This design was run with a modified .lib file in place of the original IHP SG13G2 PDK's. Gate delays, capacitances and power were changed (see the excerpt below), so these are not the results of the original IHP SG13G2. The PDK's .lef, .gds and wire RC files are unchanged.

==> config.mk <==
export PLATFORM = ihp-sg13g2
export DESIGN_NAME = unary_add_driver
export DESIGN_NICKNAME = d
export VERILOG_FILES = /design/src/rtl/unary_add_driver.sv
export SDC_FILE = /design/constraint.sdc
export NUM_CORES = 1
export LEC_CHECK = 0
export ABC_AREA = 1
export BUFFER_PORTS_ARGS = -buffer_cell sg13g2_buf_4
export CORE_MARGIN = 20
export CORE_UTILIZATION = 60
export DETAILED_ROUTE_END_ITERATION = 10
export GPL_TIMING_DRIVEN = 0
export LIB_FILES = /design/modified/sg13g2_stdcell_typ_1p20V_25C.lib
export PLACE_DENSITY_LB_ADDON = 0.1
export RECOVER_POWER = 25
export SYNTH_ARGS = -nofsm -noshare
export SYNTH_HDL_FRONTEND = slang
export SYNTH_SLANG_ARGS = --single-unit
==> constraint.sdc <==
create_clock -name clk -period 2.6 [get_ports clk]
set_input_delay 0.78 -clock clk [delete_from_list [all_inputs] [get_ports clk]]
set_output_delay 0.78 -clock clk [all_outputs]
set_load 0.02 [all_outputs]
==> src/rtl/unary_add_driver.sv <==
// Driver/collector for the unary adder: serializes two operand lengths onto A/B, then
// drains dout/C and reassembles the binary sum. Optional compare: UNARY_ADD_SELF_CHECK_EN.
`timescale 1ns/1ps

module unary_add_driver #(
    parameter int LEN_W = 3,
    parameter int CNT_W = 2
) (
    input  logic             clk,
    input  logic             rst_n,
    input  logic             start,
    input  logic [LEN_W-1:0] a_len,
    input  logic [LEN_W-1:0] b_len,
    output logic             ready,
    output logic             A,
    output logic             B,
    output logic             en,
    output logic             read_or_write,
    input  logic             dout,
    input  logic             C,
    output logic             done,
    output logic [LEN_W:0]   sum,
    output logic [LEN_W:0]   carries
`ifdef UNARY_ADD_SELF_CHECK_EN
    ,
    output logic             mismatch
`endif
);

    localparam logic [2:0] S_IDLE  = 3'd0;
    localparam logic [2:0] S_SEND  = 3'd1;
    localparam logic [2:0] S_FLUSH = 3'd2;
    localparam logic [2:0] S_DRAIN = 3'd3;
    localparam logic [2:0] S_DONE  = 3'd4;

    // One counter serves both the SEND index and the FLUSH/DRAIN cycle count.
    localparam int CW = (LEN_W > CNT_W + 1) ? LEN_W : CNT_W + 1;
    localparam logic [CW-1:0] FLUSH_LAST = CW'(1);
    localparam logic [CW-1:0] DRAIN_LAST = CW'(2 ** CNT_W);

    logic [2:0]       state_q, state_d;
    logic [CW-1:0]    cnt_q, cnt_d;
    logic [LEN_W-1:0] a_len_q, a_len_d;
    logic [LEN_W-1:0] b_len_q, b_len_d;
    logic [CNT_W-1:0] ones_q, ones_d;
    logic [LEN_W:0]   carr_q, carr_d;
    logic [LEN_W:0]   sum_q, sum_d;
    logic [LEN_W:0]   carries_q, carries_d;
    logic             ready_q, ready_d;
    logic             a_q, a_d;
    logic             b_q, b_d;
    logic             en_q, en_d;
    logic             rw_q, rw_d;
    logic             done_q, done_d;
    logic [LEN_W-1:0] max_len;
    logic [CW-1:0]    send_last;
    logic             active;
`ifdef UNARY_ADD_SELF_CHECK_EN
    logic             mismatch_q, mismatch_d;
    logic [LEN_W:0]   expected_sum;
`endif

    always_comb begin
        // NOTE: every signal gets a default first so no path leaves it unassigned (no latches).
        state_d   = state_q;
        cnt_d     = cnt_q;
        a_len_d   = a_len_q;
        b_len_d   = b_len_q;
        ones_d    = ones_q;
        carr_d    = carr_q;
        sum_d     = sum_q;
        carries_d = carries_q;
`ifdef UNARY_ADD_SELF_CHECK_EN
        mismatch_d   = mismatch_q;
        expected_sum = {1'b0, a_len_q} + {1'b0, b_len_q};
`endif
        max_len   = (a_len_q > b_len_q) ? a_len_q : b_len_q;
        send_last = CW'(max_len) - CW'(1);
        active    = (state_q == S_SEND) || (state_q == S_FLUSH) || (state_q == S_DRAIN);

        if (active && C && (carr_q != '1)) carr_d = carr_q + 1'b1;
        if ((state_q == S_DRAIN) && dout)  ones_d = ones_q + 1'b1;

        case (state_q)
            S_IDLE: begin
                if (start) begin
                    a_len_d   = a_len;
                    b_len_d   = b_len;
                    ones_d    = '0;
                    carr_d    = '0;
                    sum_d     = '0;
                    carries_d = '0;
                    cnt_d     = '0;
`ifdef UNARY_ADD_SELF_CHECK_EN
                    mismatch_d = 1'b0;
`endif
                    state_d   = ((a_len == '0) && (b_len == '0)) ? S_FLUSH : S_SEND;
                end
            end
            S_SEND: begin
                if (cnt_q == send_last) begin
                    cnt_d   = '0;
                    state_d = S_FLUSH;
                end else begin
                    cnt_d = cnt_q + 1'b1;
                end
            end
            S_FLUSH: begin
                if (cnt_q == FLUSH_LAST) begin
                    cnt_d   = '0;
                    state_d = S_DRAIN;
                end else begin
                    cnt_d = cnt_q + 1'b1;
                end
            end
            S_DRAIN: begin
                if (cnt_q == DRAIN_LAST) begin
                    cnt_d   = '0;
                    state_d = S_DONE;
                    // Final-edge samples are folded in by using the next accumulator values.
                    sum_d     = {carr_d[LEN_W-CNT_W:0], ones_d};
                    carries_d = carr_d;
`ifdef UNARY_ADD_SELF_CHECK_EN
                    mismatch_d = (sum_d != expected_sum);
`endif
                end else begin
                    cnt_d = cnt_q + 1'b1;
                end
            end
            S_DONE:  state_d = S_IDLE;
            default: state_d = S_IDLE;
        endcase

        // Outputs are decoded from the next state so they leave the flops glitch-free.
        ready_d = (state_d == S_IDLE);
        en_d    = (state_d == S_SEND) || (state_d == S_FLUSH) || (state_d == S_DRAIN);
        rw_d    = (state_d == S_DRAIN);
        a_d     = (state_d == S_SEND) && (cnt_d < CW'(a_len_d));
        b_d     = (state_d == S_SEND) && (cnt_d < CW'(b_len_d));
        done_d  = (state_d == S_DONE);
    end

    // NOTE: sequential state uses non-blocking assignments only; async reset aborts at once.
    always_ff @(posedge clk or negedge rst_n) begin
        if (!rst_n) begin
            state_q   <= S_IDLE;
            cnt_q     <= '0;
            a_len_q   <= '0;
            b_len_q   <= '0;
            ones_q    <= '0;
            carr_q    <= '0;
            sum_q     <= '0;
            carries_q <= '0;
            ready_q   <= 1'b1;
            a_q       <= 1'b0;
            b_q       <= 1'b0;
            en_q      <= 1'b0;
            rw_q      <= 1'b0;
            done_q    <= 1'b0;
`ifdef UNARY_ADD_SELF_CHECK_EN
            mismatch_q <= 1'b0;
`endif
        end else begin
            state_q   <= state_d;
            cnt_q     <= cnt_d;
            a_len_q   <= a_len_d;
            b_len_q   <= b_len_d;
            ones_q    <= ones_d;
            carr_q    <= carr_d;
            sum_q     <= sum_d;
            carries_q <= carries_d;
            ready_q   <= ready_d;
            a_q       <= a_d;
            b_q       <= b_d;
            en_q      <= en_d;
            rw_q      <= rw_d;
            done_q    <= done_d;
`ifdef UNARY_ADD_SELF_CHECK_EN
            mismatch_q <= mismatch_d;
`endif
        end
    end

    assign ready         = ready_q;
    assign A             = a_q;
    assign B             = b_q;
    assign en            = en_q;
    assign read_or_write = rw_q;
    assign done          = done_q;
    assign sum           = sum_q;
    assign carries       = carries_q;
`ifdef UNARY_ADD_SELF_CHECK_EN
    assign mismatch      = mismatch_q;
`endif

endmodule

==> ihp-sg13g2_excerpts/config.mk <==
# Excerpt of ihp-sg13g2/config.mk
# A value set with ?= is a default, which the design's own settings replace.
export DONT_USE_CELLS += \
sg13g2_lgcp_1 \
sg13g2_sighold \
sg13g2_slgcp_1 \
sg13g2_dfrbp_2
export IO_PLACER_V ?= Metal2
export IO_PLACER_H ?= Metal3
export CORE_MARGIN ?= 17.5
export PLACE_DENSITY ?= 0.65
export MIN_ROUTING_LAYER    ?= Metal2
export MAX_ROUTING_LAYER    ?= Metal5
==> ihp-sg13g2_excerpts/tech.lef <==
# Excerpt of ihp-sg13g2/lef/sg13g2_tech.lef
LAYER Metal2
  TYPE ROUTING ;
  DIRECTION VERTICAL ;
  PITCH 0.48 ;
  WIDTH 0.20 ;
END Metal2
LAYER Metal3
  TYPE ROUTING ;
  DIRECTION HORIZONTAL ;
  PITCH 0.42 ;
  WIDTH 0.20 ;
END Metal3
LAYER Metal4
  TYPE ROUTING ;
  DIRECTION VERTICAL ;
  PITCH 0.48 ;
  WIDTH 0.20 ;
END Metal4
LAYER Metal5
  TYPE ROUTING ;
  DIRECTION HORIZONTAL ;
  PITCH 0.42 ;
  WIDTH 0.20 ;
END Metal5
# Excerpt of ihp-sg13g2/lef/sg13g2_stdcell.lef
SITE CoreSite
  CLASS CORE ;
  SIZE 0.48 BY 3.78 ;
END CoreSite
==> ihp-sg13g2_excerpts/setRC.tcl <==
# Excerpt of ihp-sg13g2/setRC.tcl
# Resistance in kohm and capacitance in pF, per um of wire. Final timing uses extracted values instead.
set_layer_rc -layer Metal2 -resistance 2.53519E-03 -capacitance 1.69121E-04
set_layer_rc -layer Metal3 -resistance 1.54329E-03 -capacitance 1.82832E-04
set_layer_rc -layer Metal4 -resistance 6.31424E-04 -capacitance 1.66454E-04
set_layer_rc -layer Metal5 -resistance 6.84051E-04 -capacitance 8.57431E-05
set_wire_rc -signal -resistance 2.07259E-03 -capacitance 1.73072E-04
set_wire_rc -clock -resistance 2.48603E-03 -capacitance 1.44812E-04
==> ihp-sg13g2_excerpts/modified/cells.lib <==
/* Modified .lib (not the original IHP SG13G2 values) */
/* Excerpt of the modified library that the flow read. Cells: for some kinds of gate, the type with
   the most total area after synthesis (run 1). Some cells of the worst setup path after layout (run
   1) are included. Delay tables are given for some arcs of that path, cut to the rows and columns
   near its slews and loads. Of an arc's conditions, only those that set its delay on the path are
   kept. The other tables are samples, cut to their first index points. Other cells, attributes and
   tables are omitted. */
/* /design/modified/sg13g2_stdcell_typ_1p20V_25C.lib (modified) */
library (sg13g2_stdcell_typ_1p20V_25C) {
  delay_model : table_lookup;
  capacitive_load_unit (1,pf);
  leakage_power_unit : "1pW";
  time_unit : "1ns";
  voltage_unit : "1V";
  nom_voltage : 1.2;
  power_lut_template (POWER_7x7ds1) {
    variable_1 : input_transition_time;
    variable_2 : total_output_net_capacitance;
  }
  lu_table_template (TIMING_DELAY_7x7ds1) {
    variable_1 : input_net_transition;
    variable_2 : total_output_net_capacitance;
  }
  power_lut_template (passive_POWER_7x1ds1) {
    variable_1 : input_transition_time;
  }
  cell (sg13g2_a21oi_1) {
    area : 9.072;
    cell_leakage_power : 157.978;
    pin (Y) {
      direction : "output";
      function : "!((A1*A2)+B1)";
      timing () {
        related_pin : "B1";
        timing_sense : negative_unate;
        timing_type : combinational;
        when : "(A1 * !A2)";
        cell_rise (TIMING_DELAY_7x7ds1) {
          index_1 ("0.0966, 0.174, 0.3294, 0.6408");
          index_2 ("0.001, 0.0234");
          values ( \
            "0.0807658, 0.240824", \
            "0.099511, 0.278797", \
            "0.124798, 0.346609", \
            "0.159518, 0.44968" \
          );
        }
      }
    }
    pin (A1) {
      direction : "input";
      capacitance : 0.002381;
    }
    pin (A2) {
      direction : "input";
      capacitance : 0.0024091;
    }
    pin (B1) {
      direction : "input";
      capacitance : 0.00227385;
    }
  }
  cell (sg13g2_a22oi_1) {
    area : 10.8486;
    pin (Y) {
      direction : "output";
      function : "!((A1*A2)+(B1*B2))";
      timing () {
        related_pin : "A1";
        timing_sense : negative_unate;
        timing_type : combinational;
        when : "(A2 * B1)";
        cell_fall (TIMING_DELAY_7x7ds1) {
          index_1 ("0.174, 0.3294");
          index_2 ("0.001, 0.0234");
          values ( \
            "0.109007, 0.247604", \
            "0.141435, 0.315063" \
          );
        }
      }
    }
    pin (A1) {
      direction : "input";
      capacitance : 0.00245185;
    }
    pin (A2) {
      direction : "input";
      capacitance : 0.0024456;
    }
    pin (B1) {
      direction : "input";
      capacitance : 0.00239992;
    }
    pin (B2) {
      direction : "input";
      capacitance : 0.00238216;
    }
  }
  cell (sg13g2_buf_1) {
    area : 7.2576;
    pin (X) {
      direction : "output";
      function : "A";
      timing () {
        related_pin : "A";
        timing_sense : positive_unate;
        timing_type : combinational;
        cell_rise (TIMING_DELAY_7x7ds1) {
          index_1 ("0.0186, 0.0966, 0.174");
          index_2 ("0.039, 0.0648, 0.108");
          values ( \
            "0.238337, 0.346228, 0.526453", \
            "0.289312, 0.397035, 0.577536", \
            "0.321515, 0.429419, 0.609678" \
          );
        }
      }
    }
    pin (A) {
      direction : "input";
      capacitance : 0.00172018;
    }
  }
  cell (sg13g2_buf_8) {
    area : 23.5872;
    cell_leakage_power : 574.933;
    pin (X) {
      direction : "output";
      function : "A";
    }
    pin (A) {
      direction : "input";
      capacitance : 0.00650999;
    }
  }
  cell (sg13g2_dfrbpq_1) {
    area : 48.9888;
    cell_leakage_power : 694.302;
    pin (Q) {
      direction : "output";
      function : "IQ";
      timing () {
        related_pin : "CLK";
        timing_sense : non_unate;
        timing_type : rising_edge;
        cell_rise (TIMING_DELAY_7x7ds1) {
          index_1 ("0.0186, 0.0966");
          index_2 ("0.001, 0.0234");
          values ( \
            "0.151623, 0.214909", \
            "0.188067, 0.251911" \
          );
        }
      }
    }
    pin (CLK) {
      direction : "input";
      capacitance : 0.00265889;
      internal_power () {
        rise_power (passive_POWER_7x1ds1) {
          index_1 ("0.0186, 0.0966, 0.174");
          values ( \
            "0.0148027, 0.0142851, 0.0143204" \
          );
        }
      }
    }
    pin (D) {
      direction : "input";
      capacitance : 0.00136284;
    }
    pin (RESET_B) {
      direction : "input";
      capacitance : 0.00488319;
    }
    ff (IQ,IQN) {
      clear : "RESET_B'";
      clocked_on : "CLK";
      next_state : "D";
    }
  }
  cell (sg13g2_dlygate4sd2_1) {
    area : 14.5152;
    pin (X) {
      direction : "output";
      function : "A";
      timing () {
        related_pin : "A";
        timing_sense : positive_unate;
        timing_type : combinational;
        cell_rise (TIMING_DELAY_7x7ds1) {
          index_1 ("0.0186, 0.0966, 0.174");
          index_2 ("0.001, 0.0234");
          values ( \
            "0.25054, 0.352394", \
            "0.305167, 0.407004", \
            "0.341786, 0.443606" \
          );
        }
      }
    }
    pin (A) {
      direction : "input";
      capacitance : 0.00112681;
    }
  }
  cell (sg13g2_inv_1) {
    area : 5.4432;
    cell_leakage_power : 61.1131;
    pin (Y) {
      direction : "output";
      function : "!(A)";
      timing () {
        related_pin : "A";
        timing_sense : negative_unate;
        timing_type : combinational;
        cell_fall (TIMING_DELAY_7x7ds1) {
          index_1 ("0.0186, 0.0966");
          index_2 ("0.001, 0.0234, 0.039");
          values ( \
            "0.0272408, 0.098843, 0.146053", \
            "0.0543674, 0.161455, 0.21301" \
          );
        }
      }
    }
    pin (A) {
      direction : "input";
      capacitance : 0.00246601;
    }
  }
  cell (sg13g2_nand2_2) {
    area : 10.8864;
    cell_leakage_power : 155.777;
    pin (Y) {
      direction : "output";
      function : "!(A*B)";
      timing () {
        related_pin : "A";
        timing_sense : negative_unate;
        timing_type : combinational;
        cell_rise (TIMING_DELAY_7x7ds1) {
          index_1 ("0.0186, 0.0966, 0.174");
          index_2 ("0.001, 0.0468, 0.078");
          values ( \
            "0.0208537, 0.088427, 0.132667", \
            "0.0397513, 0.131939, 0.177715", \
            "0.0488823, 0.166222, 0.217416" \
          );
        }
      }
      internal_power () {
        related_pin : "B";
        rise_power (POWER_7x7ds1) {
          index_1 ("0.0186, 0.0966, 0.174");
          index_2 ("0.001, 0.0468");
          values ( \
            "0.00556452, 0.00604551", \
            "0.00515846, 0.00564946", \
            "0.0055456, 0.00554045" \
          );
        }
      }
    }
    pin (A) {
      direction : "input";
      capacitance : 0.00536796;
    }
    pin (B) {
      direction : "input";
      capacitance : 0.0054846;
    }
  }
  cell (sg13g2_nor2_1) {
    area : 7.2576;
    cell_leakage_power : 67.9973;
    pin (Y) {
      direction : "output";
      function : "!(A+B)";
      internal_power () {
        related_pin : "B";
        rise_power (POWER_7x7ds1) {
          index_1 ("0.0186, 0.0966, 0.174");
          index_2 ("0.001, 0.0234, 0.039");
          values ( \
            "0.00283408, 0.00336417, 0.00336735", \
            "0.00272824, 0.0030428, 0.00308786", \
            "0.00292375, 0.00301473, 0.00303889" \
          );
        }
      }
    }
    pin (A) {
      direction : "input";
      capacitance : 0.00285824;
    }
    pin (B) {
      direction : "input";
      capacitance : 0.00274392;
    }
  }
  cell (sg13g2_nor2b_2) {
    area : 12.7008;
    pin (Y) {
      direction : "output";
      function : "!(A+!B_N)";
      timing () {
        related_pin : "B_N";
        timing_sense : positive_unate;
        timing_type : combinational;
        cell_rise (TIMING_DELAY_7x7ds1) {
          index_1 ("0.0966, 0.174");
          index_2 ("0.001, 0.0468");
          values ( \
            "0.13174, 0.284904", \
            "0.160268, 0.314328" \
          );
        }
      }
    }
    pin (A) {
      direction : "input";
      capacitance : 0.00533135;
    }
    pin (B_N) {
      direction : "input";
      capacitance : 0.00251964;
    }
  }
  cell (sg13g2_nor4_2) {
    area : 21.7728;
    pin (Y) {
      direction : "output";
      function : "!(A+B+C+D)";
      timing () {
        related_pin : "D";
        timing_sense : negative_unate;
        timing_type : combinational;
        cell_rise (TIMING_DELAY_7x7ds1) {
          index_1 ("0.0186, 0.0966");
          index_2 ("0.001, 0.0468");
          values ( \
            "0.0703605, 0.384103", \
            "0.097787, 0.41305" \
          );
        }
      }
    }
    pin (A) {
      direction : "input";
      capacitance : 0.00541335;
    }
    pin (B) {
      direction : "input";
      capacitance : 0.00537413;
    }
    pin (C) {
      direction : "input";
      capacitance : 0.00533174;
    }
    pin (D) {
      direction : "input";
      capacitance : 0.00520193;
    }
  }
  cell (sg13g2_o21ai_1) {
    area : 9.072;
    cell_leakage_power : 117.775;
    pin (Y) {
      direction : "output";
      function : "!((A1+A2)*B1)";
      timing () {
        related_pin : "A1";
        timing_sense : negative_unate;
        timing_type : combinational;
        cell_rise (TIMING_DELAY_7x7ds1) {
          index_1 ("0.0186, 0.0966, 0.174");
          index_2 ("0.001, 0.0234");
          values ( \
            "0.0995938, 0.333204", \
            "0.142069, 0.381488", \
            "0.169687, 0.42281" \
          );
        }
      }
    }
    pin (A1) {
      direction : "input";
      capacitance : 0.00323669;
    }
    pin (A2) {
      direction : "input";
      capacitance : 0.00320698;
    }
    pin (B1) {
      direction : "input";
      capacitance : 0.00308124;
    }
  }
  cell (sg13g2_xnor2_1) {
    area : 14.5152;
    cell_leakage_power : 235.668;
    pin (Y) {
      direction : "output";
      function : "!(A^B)";
      timing () {
        related_pin : "A";
        timing_sense : non_unate;
        timing_type : combinational;
        cell_rise (TIMING_DELAY_7x7ds1) {
          index_1 ("0.0186, 0.0966, 0.174");
          index_2 ("0.001, 0.0234, 0.039");
          values ( \
            "0.0957371, 0.32809, 0.486371", \
            "0.144211, 0.384706, 0.543627", \
            "0.174323, 0.433606, 0.5939" \
          );
        }
      }
    }
    pin (A) {
      direction : "input";
      capacitance : 0.004385;
    }
    pin (B) {
      direction : "input";
      capacitance : 0.00396888;
    }
  }
}
(results with the modified .lib)
Cells and area after synthesis (run 1), for the excerpt's cell types.
Cells by type: dfrbpq_1 (count 29, area 1420.7 um^2); nand2_2 (count 19, area 206.8 um^2); nor2_1 (count 21, area 152.4 um^2); inv_1 (count 22, area 119.8 um^2); a21oi_1 (count 10, area 90.7 um^2); o21ai_1 (count 9, area 81.6 um^2); nor2b_2 (count 4, area 50.8 um^2); buf_8 (count 2, area 47.2 um^2); nor4_2 (count 2, area 43.5 um^2); xnor2_1 (count 3, area 43.5 um^2); a22oi_1 (count 2, area 21.7 um^2); buf_1 (count 2, area 14.5 um^2); other types (14) (count 65, area 578.8 um^2); all cells (count 190, area 2872.1 um^2).

Cell delays on the worst setup path of the routed design (run 1). Extracted parasitics: loads include the wires, and delays are computed at the effective capacitance, not at the whole load.

Path kind: input to register. Arrival at the input port: 0.7800 ns.

Arc by arc: dlygate4sd2_1 (timing arc A -> X, edges rise -> rise, wire delay to the input 0.0000 ns, input slew 0.0001 ns, fanout 1, load capacitance 0.0064 pF, arc delay 0.2620 ns); inv_1 (timing arc A -> Y, edges rise -> fall, wire delay to the input 0.0001 ns, input slew 0.0571 ns, fanout 2, load capacitance 0.0118 pF, arc delay 0.0836 ns); nor4_2 (timing arc D -> Y, edges fall -> rise, wire delay to the input 0.0001 ns, input slew 0.0666 ns, fanout 3, load capacitance 0.0196 pF, arc delay 0.2152 ns); buf_2 (timing arc A -> X, edges rise -> rise, wire delay to the input 0.0000 ns, input slew 0.2470 ns, fanout 3, load capacitance 0.0157 pF, arc delay 0.2372 ns); buf_1 (timing arc A -> X, edges rise -> rise, wire delay to the input 0.0002 ns, input slew 0.0751 ns, fanout 8, load capacitance 0.0447 pF, arc delay 0.2988 ns); a22oi_1 (timing arc A1 -> Y, edges rise -> fall, wire delay to the input 0.0003 ns, input slew 0.2803 ns, fanout 4, load capacitance 0.0218 pF, arc delay 0.2817 ns); a21oi_1 (timing arc B1 -> Y, edges fall -> rise, wire delay to the input 0.0002 ns, input slew 0.2180 ns, fanout 1, load capacitance 0.0108 pF, arc delay 0.1904 ns); nor2b_2 (timing arc B_N -> Y, edges rise -> rise, wire delay to the input 0.0002 ns, input slew 0.1572 ns, fanout 1, load capacitance 0.0057 pF, arc delay 0.1699 ns).

Data arrival time: 2.5199 ns. Data required time: 2.8147 ns. Path slack: 0.2948 ns.

(results with the modified .lib)
==> out/qor.csv, run 1 <==
stage,metric,value,unit
outcome,status,"finished, final reports clean",
logic_synthesis,sequential fraction of the synthesis area,0.495,
timing,number of hold violations in the final report,0,
floorplan,Initial Util,0.651,
logic_synthesis,Mapped Cells,190,
global_route,initial antenna violation count,0,
setup_path,worst-path cell chain,dlygate4sd2_1 -> inv_1 -> nor4_2 -> buf_2 -> buf_1 -> a22oi_1 -> a21oi_1 -> nor2b_2,
global_route,largest net degree at the start of global routing,9,
timing,worst slew pin tran,0.341,ns
timing,fin crit period,2.31,ns
cts,maximum buffer depth of the clock tree,2,
setup_path,FF-to-FF setup slack,0.81,ns
placement,# port buffers,24,
cells_and_area,multi-input logic area,1190,sq um
min_path,worst hold path cell count,2,
power_and_ir_drop,VDD IR-drop max,5750,uV
placement,post-DP HPWL,4.11,mm
floorplan,chip width,109,um
placement,DP Cell Count,220,
logic_synthesis,post-synthesis mux area share,0,
setup_path,Critical Path RT,2.81,ns
logic_synthesis,post-synthesis simple-gate area fraction,0.322,
cts,CTS Hold Bufs,0,
min_path,Hold Path Class,reg -> reg,
logic_synthesis,Post-Syn Area,2870,sq um
power_and_ir_drop,Leak,85.9,nW
min_path,hold endpoint,sum[1],
setup_path,"Max FO, Critical Path",8,
cells_and_area,Finished Layout Cells,232,
route,Detailed Routing Iterations Pass 1,4,
min_path,hold path startpoint,sum[1],
setup_path,Crit path arrival time,2.52,ns
cells_and_area,post-layout util,0.763,
cts,total CTS buffers,9,
timing,fin crit share,0.887,
route,Final ANT Viol Nets,0,
floorplan,Core Footprint,4410,sq um
floorplan,Die Height,109,um
cts,# resized after CTS,0,
timing,setup ws final,0.295,ns
cells_and_area,register area,1420,sq um
setup_path,FF-to-FF End,B,
logic_synthesis,Netlist cell types,26,
timing,Rel. slew slack,0.864,
route,drt total wl,5.25,mm
route,1st-iter DRT viols,78,
timing,setup violators final,0,
logic_synthesis,Yosys reg bits,29,
cells_and_area,diode count,0,
cts,"Setup Fix Bufs, Post-CTS",0,
placement,placer congestion estimate,0.546,
route,drt drc,0,
cts,CTS tree,done,
logic_synthesis,xor and xnor area share after synthesis,0.0253,
power_and_ir_drop,Cell Pwr Density,702,nW/um^2
setup_path,slowest cell on the critical path,buf_1,
setup_path,crit path launch type,input port,
route,via/cell ratio,6.09,
cts,H-tree Lvls,3,
setup_path,Worst setup EP type,flop,
floorplan,I/O Pins,25,
flow_run,Max-Cap Viols,0,
route,wire per inst,22.6,um
floorplan,row count,17,
setup_path,Reg2Reg Depth,6,
cts,Root Driver,buf_2,
placement,Placement Setup Slack,0.220,ns
global_route,global route overflow,0,
cts,TritonCTS Sinks,29,
timing,RSZ-0062 raised after global routing,no,
timing,fmax,0.434,GHz
cts,Clock Latency Late Sink,0.34,ns
logic_synthesis,Mean Syn Cell Area,15.1,sq um
setup_path,CP peak stage delay,0.30,ns
setup_path,reg2reg start,state_q[2],
floorplan,Die Area,11900,sq um
logic_synthesis,synth warn,1,
cells_and_area,synthesis-to-finish area growth,17.2,%
global_route,first-pass GRT wire length,8.47,mm
logic_synthesis,Synth Flop Type,dfrbpq_1,
cells_and_area,# fillers,200,
cells_and_area,number of nets in the layout,242,
cells_and_area,most frequent cells in the layout,"dfrbpq_1, buf_4, nand2_1, inv_1, nor2_1",
timing,Layout Skew,0.0137,ns
global_route,vias in the first global route,1410,
cells_and_area,share of layout cells above drive strength 1,0.306,
global_route,Total GRT Usage,0.0649,
timing,pins over their fanout limit,0,
timing,Fin Setup TNS,0,ns
floorplan,Well Taps,0,
setup_path,CP Class,in -> reg,
cts,"Reg clk slew, reported paths",0.07,ns
route,via count,1413,
timing,Max Slew Vio Count,0,
cells_and_area,"commonest non-fill, non-tap cell in the layout",dfrbpq_1,
logic_synthesis,syn nets,201,
logic_synthesis,compound-cell area share of the yosys netlist,0.0720,
logic_synthesis,main combinational cell family by area after synthesis,simple AND/OR/NAND/NOR gates,
worst max path at each step:
stage,slack (ns),to,cells after the start,start
floorplan,0.92,A,6,start
global placement,0.54,B,7,start
detailed placement,0.22,B,8,start
CTS,0.51,B,8,start
global route,0.25,B,8,start
finish,0.29,B,8,start
cells by family (layout without fill, tap and decap cells):
logic type / count (synthesis) / in the layout
buf+inv: 34 / 76
simple gates: 100 / 100
xor+xnor: 5 / 5
compound gates: 22 / 22
flops: 29 / 29
state kept, by name, summed over array words and instances (netlist names), 2 cells and up:
signal and flops:
b_len_q 3, carries 3, a_len_q 3, sum 3, ones_q 2, carr_q 4
state_q 3, cnt_q 3
cells in the mapped netlist, drive strengths merged, types with 3 or more instances:
cell,n,share of area
dfrbpq,29,0.49
inv,29,0.062
nor4,3,0.019
buf,5,0.025
nor2,24,0.064
a21oi,10,0.032
nand4,4,0.015
nand2,42,0.13
nand3,12,0.038
nor2b,9,0.033
o21ai,9,0.028
nor3,4,0.015
xnor2,3,0.015
through the flow:
| stage | power [mW] | cell area [sq um] | hold slack (ns) |
|---|---|---|---|
| floorplan | 1.88 | 2870 | 0.292 |
| global placement | 2.09 | 3220 | 0.296 |
| detailed placement | 2.13 | 3260 | 0.306 |
| CTS | 2.37 | 3390 | 0.316 |
| global route | 2.48 | 3370 | 0.354 |
| finish | 2.36 | 3370 | 0.313 |
power by group:
group	total [mW]	switching, mW	internal (mW)
sequential	1.19	0.0777	1.12
clock	0.246	0.0992	0.147
combinational	0.922	0.455	0.467
total	2.36	0.632	1.73
critical path: cells and delay by family:
family | cells | cell delay, ns
and+or+nand+nor | 2 | 0.39
buffers and inverters | 4 | 0.88
AOI/OAI and AO/OA | 2 | 0.47
routing by layer:
metal | part of all wire | global-route usage | up-vias | wire, um
Metal1 | - | - | 707 | -
Metal3 | 0.42 | 0.0925 | 75 | 2180
Metal5 | 0.0038 | 0 | - | 20
Metal4 | 0.065 | 0.00120 | 2 | 340
Metal2 | 0.52 | 0.177 | 629 | 2710
final cells by class:
class,instances,area share
inverters,29,0.0528
clock buffers,12,0.0372
flip-flops and latches,29,0.422
repair buffers,30,0.114
plain buffers,5,0.0210
multi-input cells,127,0.353
Power figures use the tool's default switching activity.
==> run 2, diff against run 1 <==
--- a/config.mk
+++ b/config.mk
@@ -8,11 +8,11 @@
 export ABC_AREA = 1
 export BUFFER_PORTS_ARGS = -buffer_cell sg13g2_buf_4
 export CORE_MARGIN = 20
-export CORE_UTILIZATION = 60
+export CORE_UTILIZATION = 51
 export DETAILED_ROUTE_END_ITERATION = 10
 export GPL_TIMING_DRIVEN = 0
 export LIB_FILES = /design/modified/sg13g2_stdcell_typ_1p20V_25C.lib
-export PLACE_DENSITY_LB_ADDON = 0.1
+export PLACE_DENSITY = 0.79
 export RECOVER_POWER = 25
 export SYNTH_ARGS = -nofsm -noshare
 export SYNTH_HDL_FRONTEND = slang
==> constraint.sdc (replaced) <==
create_clock -name clk -period 1.95 [get_ports clk]
set_input_delay 0.585 -clock clk [delete_from_list [all_inputs] [get_ports clk]]
set_output_delay 0.585 -clock clk [all_outputs]
set_load 0.02 [all_outputs]
(results with the modified .lib)
==> run 2 against run 1 <==
Net effect:
- first-iteration DRC count decreased by 31%
- critical path depth stayed put
- global-route usage is 0.60 points lower
- via count shrank 9.8%
- non-clock buffer count increased by 1
- clock skew is 0.0091 ns lower
- design area is 1.9% higher
- utilization down 13 points
- critical path type unchanged
==> out/qor.csv, run 2 (synthesis results as in run 1) <==
stage,metric,value,unit,change
power_and_ir_drop,Pint,2.42,mW,+40%
power_and_ir_drop,total chip power,3.22,mW,+36%
route,Detailed Routing Iterations Pass 1,4,,unchanged
placement,DP Cell Count,221,,+0.45%
global_route,first-pass GRT wire length,8.11,mm,-4.2%
timing,number of hold violations in the final report,0,,unchanged
cells_and_area,number of nets in the layout,243,,+0.41%
cells_and_area,most frequent cells in the layout,"buf_4, dfrbpq_1, nand2_1, inv_1, nor2_1",,
cells_and_area,share of layout cells above drive strength 1,0.309,,+0.00298
cells_and_area,Finished Layout Cells,233,,+0.43%
placement,"Cell Area, Placed",3270,sq um,+0.22%
outcome,status,"finished, final reports clean",,
setup_path,crit path launch type,input port,,
setup_path,worst-path cell chain,buf_4 -> inv_1 -> nor4_2 -> buf_2 -> buf_1 -> a22oi_1 -> a21oi_1 -> nor2b_2,,
timing,worst slew pin tran,0.354,ns,+0.0130 ns
setup_path,Reg2Reg Depth,6,,unchanged
setup_path,slowest cell on the critical path,buf_1,,
global_route,global route overflow,0,,unchanged
power_and_ir_drop,combinational share of power,0.369,,-0.021
setup_path,Worst setup EP type,flop,,
setup_path,FF-to-FF setup slack,0.37,ns,-0.44 ns
placement,# port buffers,24,,unchanged
placement,post-DP HPWL,3.91,mm,-4.9%
power_and_ir_drop,switching share of power,0.249,,-0.0183
global_route,Total GRT Usage,0.0588,,-0.00603
cts,# resized after CTS,0,,unchanged
floorplan,Die Area,13200,sq um,+11%
cts,"Setup Fix Bufs, Post-CTS",0,,unchanged
floorplan,Well Taps,0,,unchanged
route,1st-iter DRT viols,54,,-31%
min_path,Hold Path Class,reg -> reg,,
timing,RSZ-0062 raised after global routing,no,,
cells_and_area,Final Cell Area,3430,sq um,+1.9%
setup_path,Crit path arrival time,1.94,ns,-0.58 ns
setup_path,CP top delay family,buffers and inverters,,
cells_and_area,largest reg by FF count,carr_q,,
cts,"Reg clk slew, reported paths",0.05,ns,-0.02 ns
cts,CTS tree,done,,
global_route,largest net degree at the start of global routing,9,,unchanged
cts,maximum buffer depth of the clock tree,2,,unchanged
power_and_ir_drop,sw power,803,uW,+27%
min_path,worst hold path cell count,2,,unchanged
cells_and_area,synthesis-to-finish area growth,19.5,%,
timing,setup violators final,0,,unchanged
route,drt total wl,4.90,mm,-6.7%
floorplan,Die Height,115,um,+5.4%
power_and_ir_drop,Leak,130,nW,+51%
setup_path,"Max FO, Critical Path",8,,unchanged
floorplan,row count,19,,+2
setup_path,stages on the worst setup path,8,,unchanged
power_and_ir_drop,VDD IR-drop max,7240,uV,+26%
cells_and_area,diode count,0,,unchanged
route,via/cell ratio,5.47,,-10%
cells_and_area,# fillers,301,,+51%
route,wire per inst,21.0,um,-7.1%
floorplan,I/O Pins,25,,unchanged
cells_and_area,"commonest non-fill, non-tap cell in the layout",buf_4,,
power_and_ir_drop,sequential share of power,0.497,,-0.009
timing,Rel. slew slack,0.859,,-0.00520
setup_path,CP peak stage delay,0.26,ns,-0.04 ns
cts,TritonCTS Sinks,29,,unchanged
cts,Clock Latency Late Sink,0.33,ns,about the same
setup_path,Critical Path RT,2.17,ns,-0.64 ns
global_route,vias in the first global route,1336,,-5.2%
global_route,initial antenna violation count,0,,unchanged
route,Final ANT Viol Nets,0,,unchanged
timing,Layout Skew,0.00459,ns,-0.00909 ns
timing,pins over their fanout limit,0,,unchanged
power_and_ir_drop,Cell Pwr Density,939,nW/um^2,+34%
floorplan,Initial Util,0.534,,-0.117
floorplan,Core Footprint,5380,sq um,+22%
floorplan,chip width,115,um,+5.4%
setup_path,CP Buf/Inv Count,4,,unchanged
timing,fmax,0.581,GHz,
cts,H-tree Lvls,3,,unchanged
cts,CTS Hold Bufs,0,,unchanged
timing,fin crit period,1.72,ns,
timing,Max Slew Vio Count,0,,unchanged
cts,total CTS buffers,9,,unchanged
placement,placer congestion estimate,0.501,,-8.3%
route,drt drc,0,,unchanged
power_and_ir_drop,clock share of power,0.134,,+0.030
cells_and_area,post-layout util,0.638,,-0.125
cells_and_area,max reg flops,4,,unchanged
cts,Root Driver,buf_4,,
setup_path,CP Class,in -> reg,,
timing,fin crit share,0.882,,
route,via count,1275,,-9.8%
flow_run,Max-Cap Viols,0,,unchanged
run 2: cell count changes in the layout (fill, tap and decap cells not counted), sizes merged:
| cell | before | now |
|---|---|---|
| buf | 46 | 47 |
run 2: metal layers:
metal   routed length, um  GRT usage
Metal2               2710      0.153
Metal3               2090     0.0902
Metal4                 96          0
Metal5                  0          0
run 2: power groups by stage:
stage | combinational [mW] | sequential, mW | clock (mW)
floorplan | 0.880 | 1.63 | 0
global placement | 1.17 | 1.61 | 0
detailed placement | 1.21 | 1.62 | 0
CTS | 1.21 | 1.60 | 0.439
global route | 1.33 | 1.62 | 0.464
finish | 1.19 | 1.60 | 0.432
run 2: worst register-to-register path, stage delays in order, from the launching register on:
cell and delay [ns]:
dfrbpq_1 0.23, nor4_2 0.23, buf_2 0.22, buf_1 0.26, a22oi_1 0.24, a21oi_1 0.14, nor2b_2 0.14
run 2: through the flow:
| stage | hold slack [ns] | setup TNS, ns | setup WS, ns |
|---|---|---|---|
| after CTS | 0.320 | 0 | 0.190 |
| after global placement | 0.297 | 0 | 0.0890 |
| after detailed placement | 0.301 | -0.310 | -0.161 |
| final | 0.318 | 0 | 0.229 |
| after floorplan | 0.292 | 0 | 0.464 |
| after global routing | 0.338 | 0 | 0.134 |
run 2: path summary, 6_finish.rpt:
path	startpoint	to
worst min register to register	carries[2]	carries[2]
worst max register to register	state_q[2]	A
worst max-delay path	start	A
max in group asynchronous	rst_n	state_q[2]
min in group asynchronous	rst_n	state_q[1]
worst min-delay path	carries[2]	carries[2]
run 2: layout make-up:
class | count | area [sq um] | area share
flip-flops and latches | 29 | 1420 | 0.414
inverters | 29 | 178 | 0.0518
multi-input cells | 127 | 1190 | 0.346
repair buffers | 31 | 399 | 0.116
plain buffers | 5 | 70.8 | 0.0206
clock buffers | 12 | 174 | 0.0508
==> run 3, diff against run 2 <==
--- a/config.mk
+++ b/config.mk
@@ -14,6 +14,7 @@
 export LIB_FILES = /design/modified/sg13g2_stdcell_typ_1p20V_25C.lib
 export PLACE_DENSITY = 0.79
 export RECOVER_POWER = 25
+export SETUP_SLACK_MARGIN = 0.3
 export SYNTH_ARGS = -nofsm -noshare
 export SYNTH_HDL_FRONTEND = slang
 export SYNTH_SLANG_ARGS = --single-unit
(results with the modified .lib)
==> run 3 against run 2 <==
Net effect:
- hold slack is essentially flat
- non-clock buffer count is 2 higher
- first-iteration DRC count down 5.6%
- via count unchanged
- final cell count increased by 0.86%
- clock skew decreased by 0.00062 ns
- sequential share of layout area down 0.48 points
- die area is the same
- wire length is 1.2% higher
- clock power barely moved
- flip-flop and latch count did not move
- count of clock-buffer cells in the layout did not move
==> out/qor.csv, run 3 (synthesis results as in run 1) <==
stage,metric,value,unit,change
outcome,status,"finished, final reports clean",,
cells_and_area,register area,1420,sq um,unchanged
setup_path,worst-path cell chain,buf_4 -> inv_1 -> nor4_1 -> buf_2 -> buf_4 -> a22oi_1 -> a21oi_1 -> nor2b_2,,
floorplan,Well Taps,0,,unchanged
timing,Fin Hold WS,0.319,ns,+0.000367 ns
route,drt drc,0,,unchanged
cts,maximum buffer depth of the clock tree,2,,unchanged
power_and_ir_drop,sw power,813,uW,+1.2%
cells_and_area,Finished Layout Cells,235,,+0.86%
setup_path,Reg2Reg Depth,6,,unchanged
placement,post-DP HPWL,3.91,mm,unchanged
cells_and_area,synthesis-to-finish area growth,20.8,%,
power_and_ir_drop,sequential share of power,0.491,,-0.006
timing,fin crit share,0.922,,+0.0392
route,1st-iter DRT viols,51,,-5.6%
timing,Max Slew Vio Count,0,,unchanged
cts,CTS Hold Bufs,0,,unchanged
flow_run,Max-Cap Viols,0,,unchanged
cts,"Reg clk slew, reported paths",0.05,ns,about the same
timing,Fin Setup TNS,0,ns,unchanged
cells_and_area,# fillers,298,,-1.0%
global_route,Total GRT Usage,0.0588,,unchanged
power_and_ir_drop,VDD IR-drop max,10200,uV,+40%
global_route,first-pass GRT wire length,8.11,mm,unchanged
timing,number of hold violations in the final report,0,,unchanged
timing,fin crit period,1.80,ns,+0.0764 ns
power_and_ir_drop,switching share of power,0.249,,about the same
timing,Layout Skew,0.00397,ns,-0.000616 ns
setup_path,FF-to-FF End,A,,
cts,Root Driver,buf_4,,
cells_and_area,multi-input logic area,1190,sq um,unchanged
route,via count,1275,,unchanged
setup_path,CP peak stage delay,0.36,ns,+0.10 ns
min_path,worst hold path cell count,2,,unchanged
floorplan,Core Footprint,5380,sq um,unchanged
timing,fmax,0.556,GHz,-4.3%
cts,TritonCTS Sinks,29,,unchanged
setup_path,Crit path arrival time,2.02,ns,+0.08 ns
route,wire per inst,21.1,um,+0.30%
global_route,largest net degree at the start of global routing,9,,unchanged
cts,Clock Latency Late Sink,0.33,ns,about the same
setup_path,reg2reg start,state_q[2],,
setup_path,crit path launch type,input port,,
setup_path,FF-to-FF setup slack,0.35,ns,-0.02 ns
route,Detailed Routing Iterations Pass 1,4,,unchanged
power_and_ir_drop,Cell Pwr Density,939,nW/um^2,about the same
floorplan,chip width,115,um,unchanged
cells_and_area,diode count,0,,unchanged
power_and_ir_drop,total chip power,3.26,mW,+1.1%
placement,placer congestion estimate,0.501,,unchanged
setup_path,Worst setup EP type,flop,,
placement,# port buffers,24,,unchanged
power_and_ir_drop,Leak,129,nW,-0.67%
placement,DP Cell Count,221,,unchanged
floorplan,I/O Pins,25,,unchanged
power_and_ir_drop,clock share of power,0.133,,about the same
timing,Rel. slew slack,0.847,,-0.0114
power_and_ir_drop,Pint,2.45,mW,+1.1%
floorplan,Initial Util,0.534,,unchanged
timing,setup violators final,0,,unchanged
route,via/cell ratio,5.43,,-0.85%
power_and_ir_drop,combinational share of power,0.377,,+0.008
floorplan,Die Height,115,um,unchanged
setup_path,slowest cell on the critical path,nor4_1,,
min_path,hold path startpoint,sum[1],,
setup_path,CP Class,in -> reg,,
min_path,hold endpoint,sum[1],,
global_route,initial antenna violation count,0,,unchanged
timing,worst slew pin tran,0.383,ns,+0.0286 ns
setup_path,"Max FO, Critical Path",8,,unchanged
cells_and_area,largest reg by FF count,carr_q,,
setup_path,Critical Path Most Common Cell,buf_4,,
min_path,Hold Path Class,reg -> reg,,
setup_path,Critical Path RT,2.17,ns,about the same
cts,total CTS buffers,9,,unchanged
global_route,global route overflow,0,,unchanged
global_route,vias in the first global route,1336,,unchanged
floorplan,Die Area,13200,sq um,unchanged
cells_and_area,post-layout util,0.645,,+0.00742
cells_and_area,max reg flops,4,,unchanged
timing,RSZ-0062 raised after global routing,no,,
timing,pins over their fanout limit,0,,unchanged
route,drt total wl,4.96,mm,+1.2%
cts,CTS tree,done,,
cells_and_area,"commonest non-fill, non-tap cell in the layout",buf_4,,
cells_and_area,share of layout cells above drive strength 1,0.323,,+0.0144
floorplan,row count,19,,unchanged
route,Final ANT Viol Nets,0,,unchanged
cells_and_area,most frequent cells in the layout,"buf_4, dfrbpq_1, nand2_1, nor2_1, inv_1",,
cts,H-tree Lvls,3,,unchanged
cells_and_area,number of nets in the layout,245,,+0.82%
-- run 3: critical path, delay by kind of cell --
family | cells | cell delay (ns)
buffers and inverters | 4 | 0.63
and+or+nand+nor | 2 | 0.50
AOI/OAI and AO/OA | 2 | 0.30
-- run 3: stage by stage --
step                area (sq um)  worst slack (ns)
global placement            3220            0.0890
detailed placement          3270            -0.161
floorplan                   2870             0.464
finish                      3470             0.153
global route                3470             0.137
CTS                         3450             0.306
-- run 3: layer usage --
metal	routed length, um	track usage	share of wire
Metal2	2730	0.153	0.55
Metal4	107	0	0.022
Metal5	0	0	0
Metal3	2120	0.0902	0.43
-- run 3: worst max-delay path by stage --
stage | to | slack (ns) | startpoint | cells past startpoint
2_1_floorplan | A | 0.46 | start | 6
3_3_place_gp | A | 0.09 | start | 7
3_5_place_dp | A | -0.16 | start | 8
4_1_cts | A | 0.31 | start | 8
5_1_grt | B | 0.14 | start | 8
6_report | A | 0.15 | start | 8
-- run 3: final cells by class --
type,count,area share
multi-input combinational,127,0.342
timing repair buffer,33,0.126
sequential,29,0.409
buffer,5,0.0204
inverter,29,0.0518
clock buffer,12,0.0502
-- run 3: power groups by stage --
stage	Clock (mW)	Combinational (mW)	Sequential (mW)
final	0.432	1.23	1.60
after global routing	0.464	1.37	1.62
after floorplan	0	0.880	1.63
after detailed placement	0	1.21	1.62
after CTS	0.439	1.21	1.60
after global placement	0	1.17	1.61
-- run 3: repair_timing --
| action | 4_1_cts | 5_1_grt |
|---|---|---|
| resized for setup | 1 | 7 |
| pin swaps | 1 | 2 |
| setup buffers | 0 | 2 |
| setup endpoints to repair | 2 | 2 |
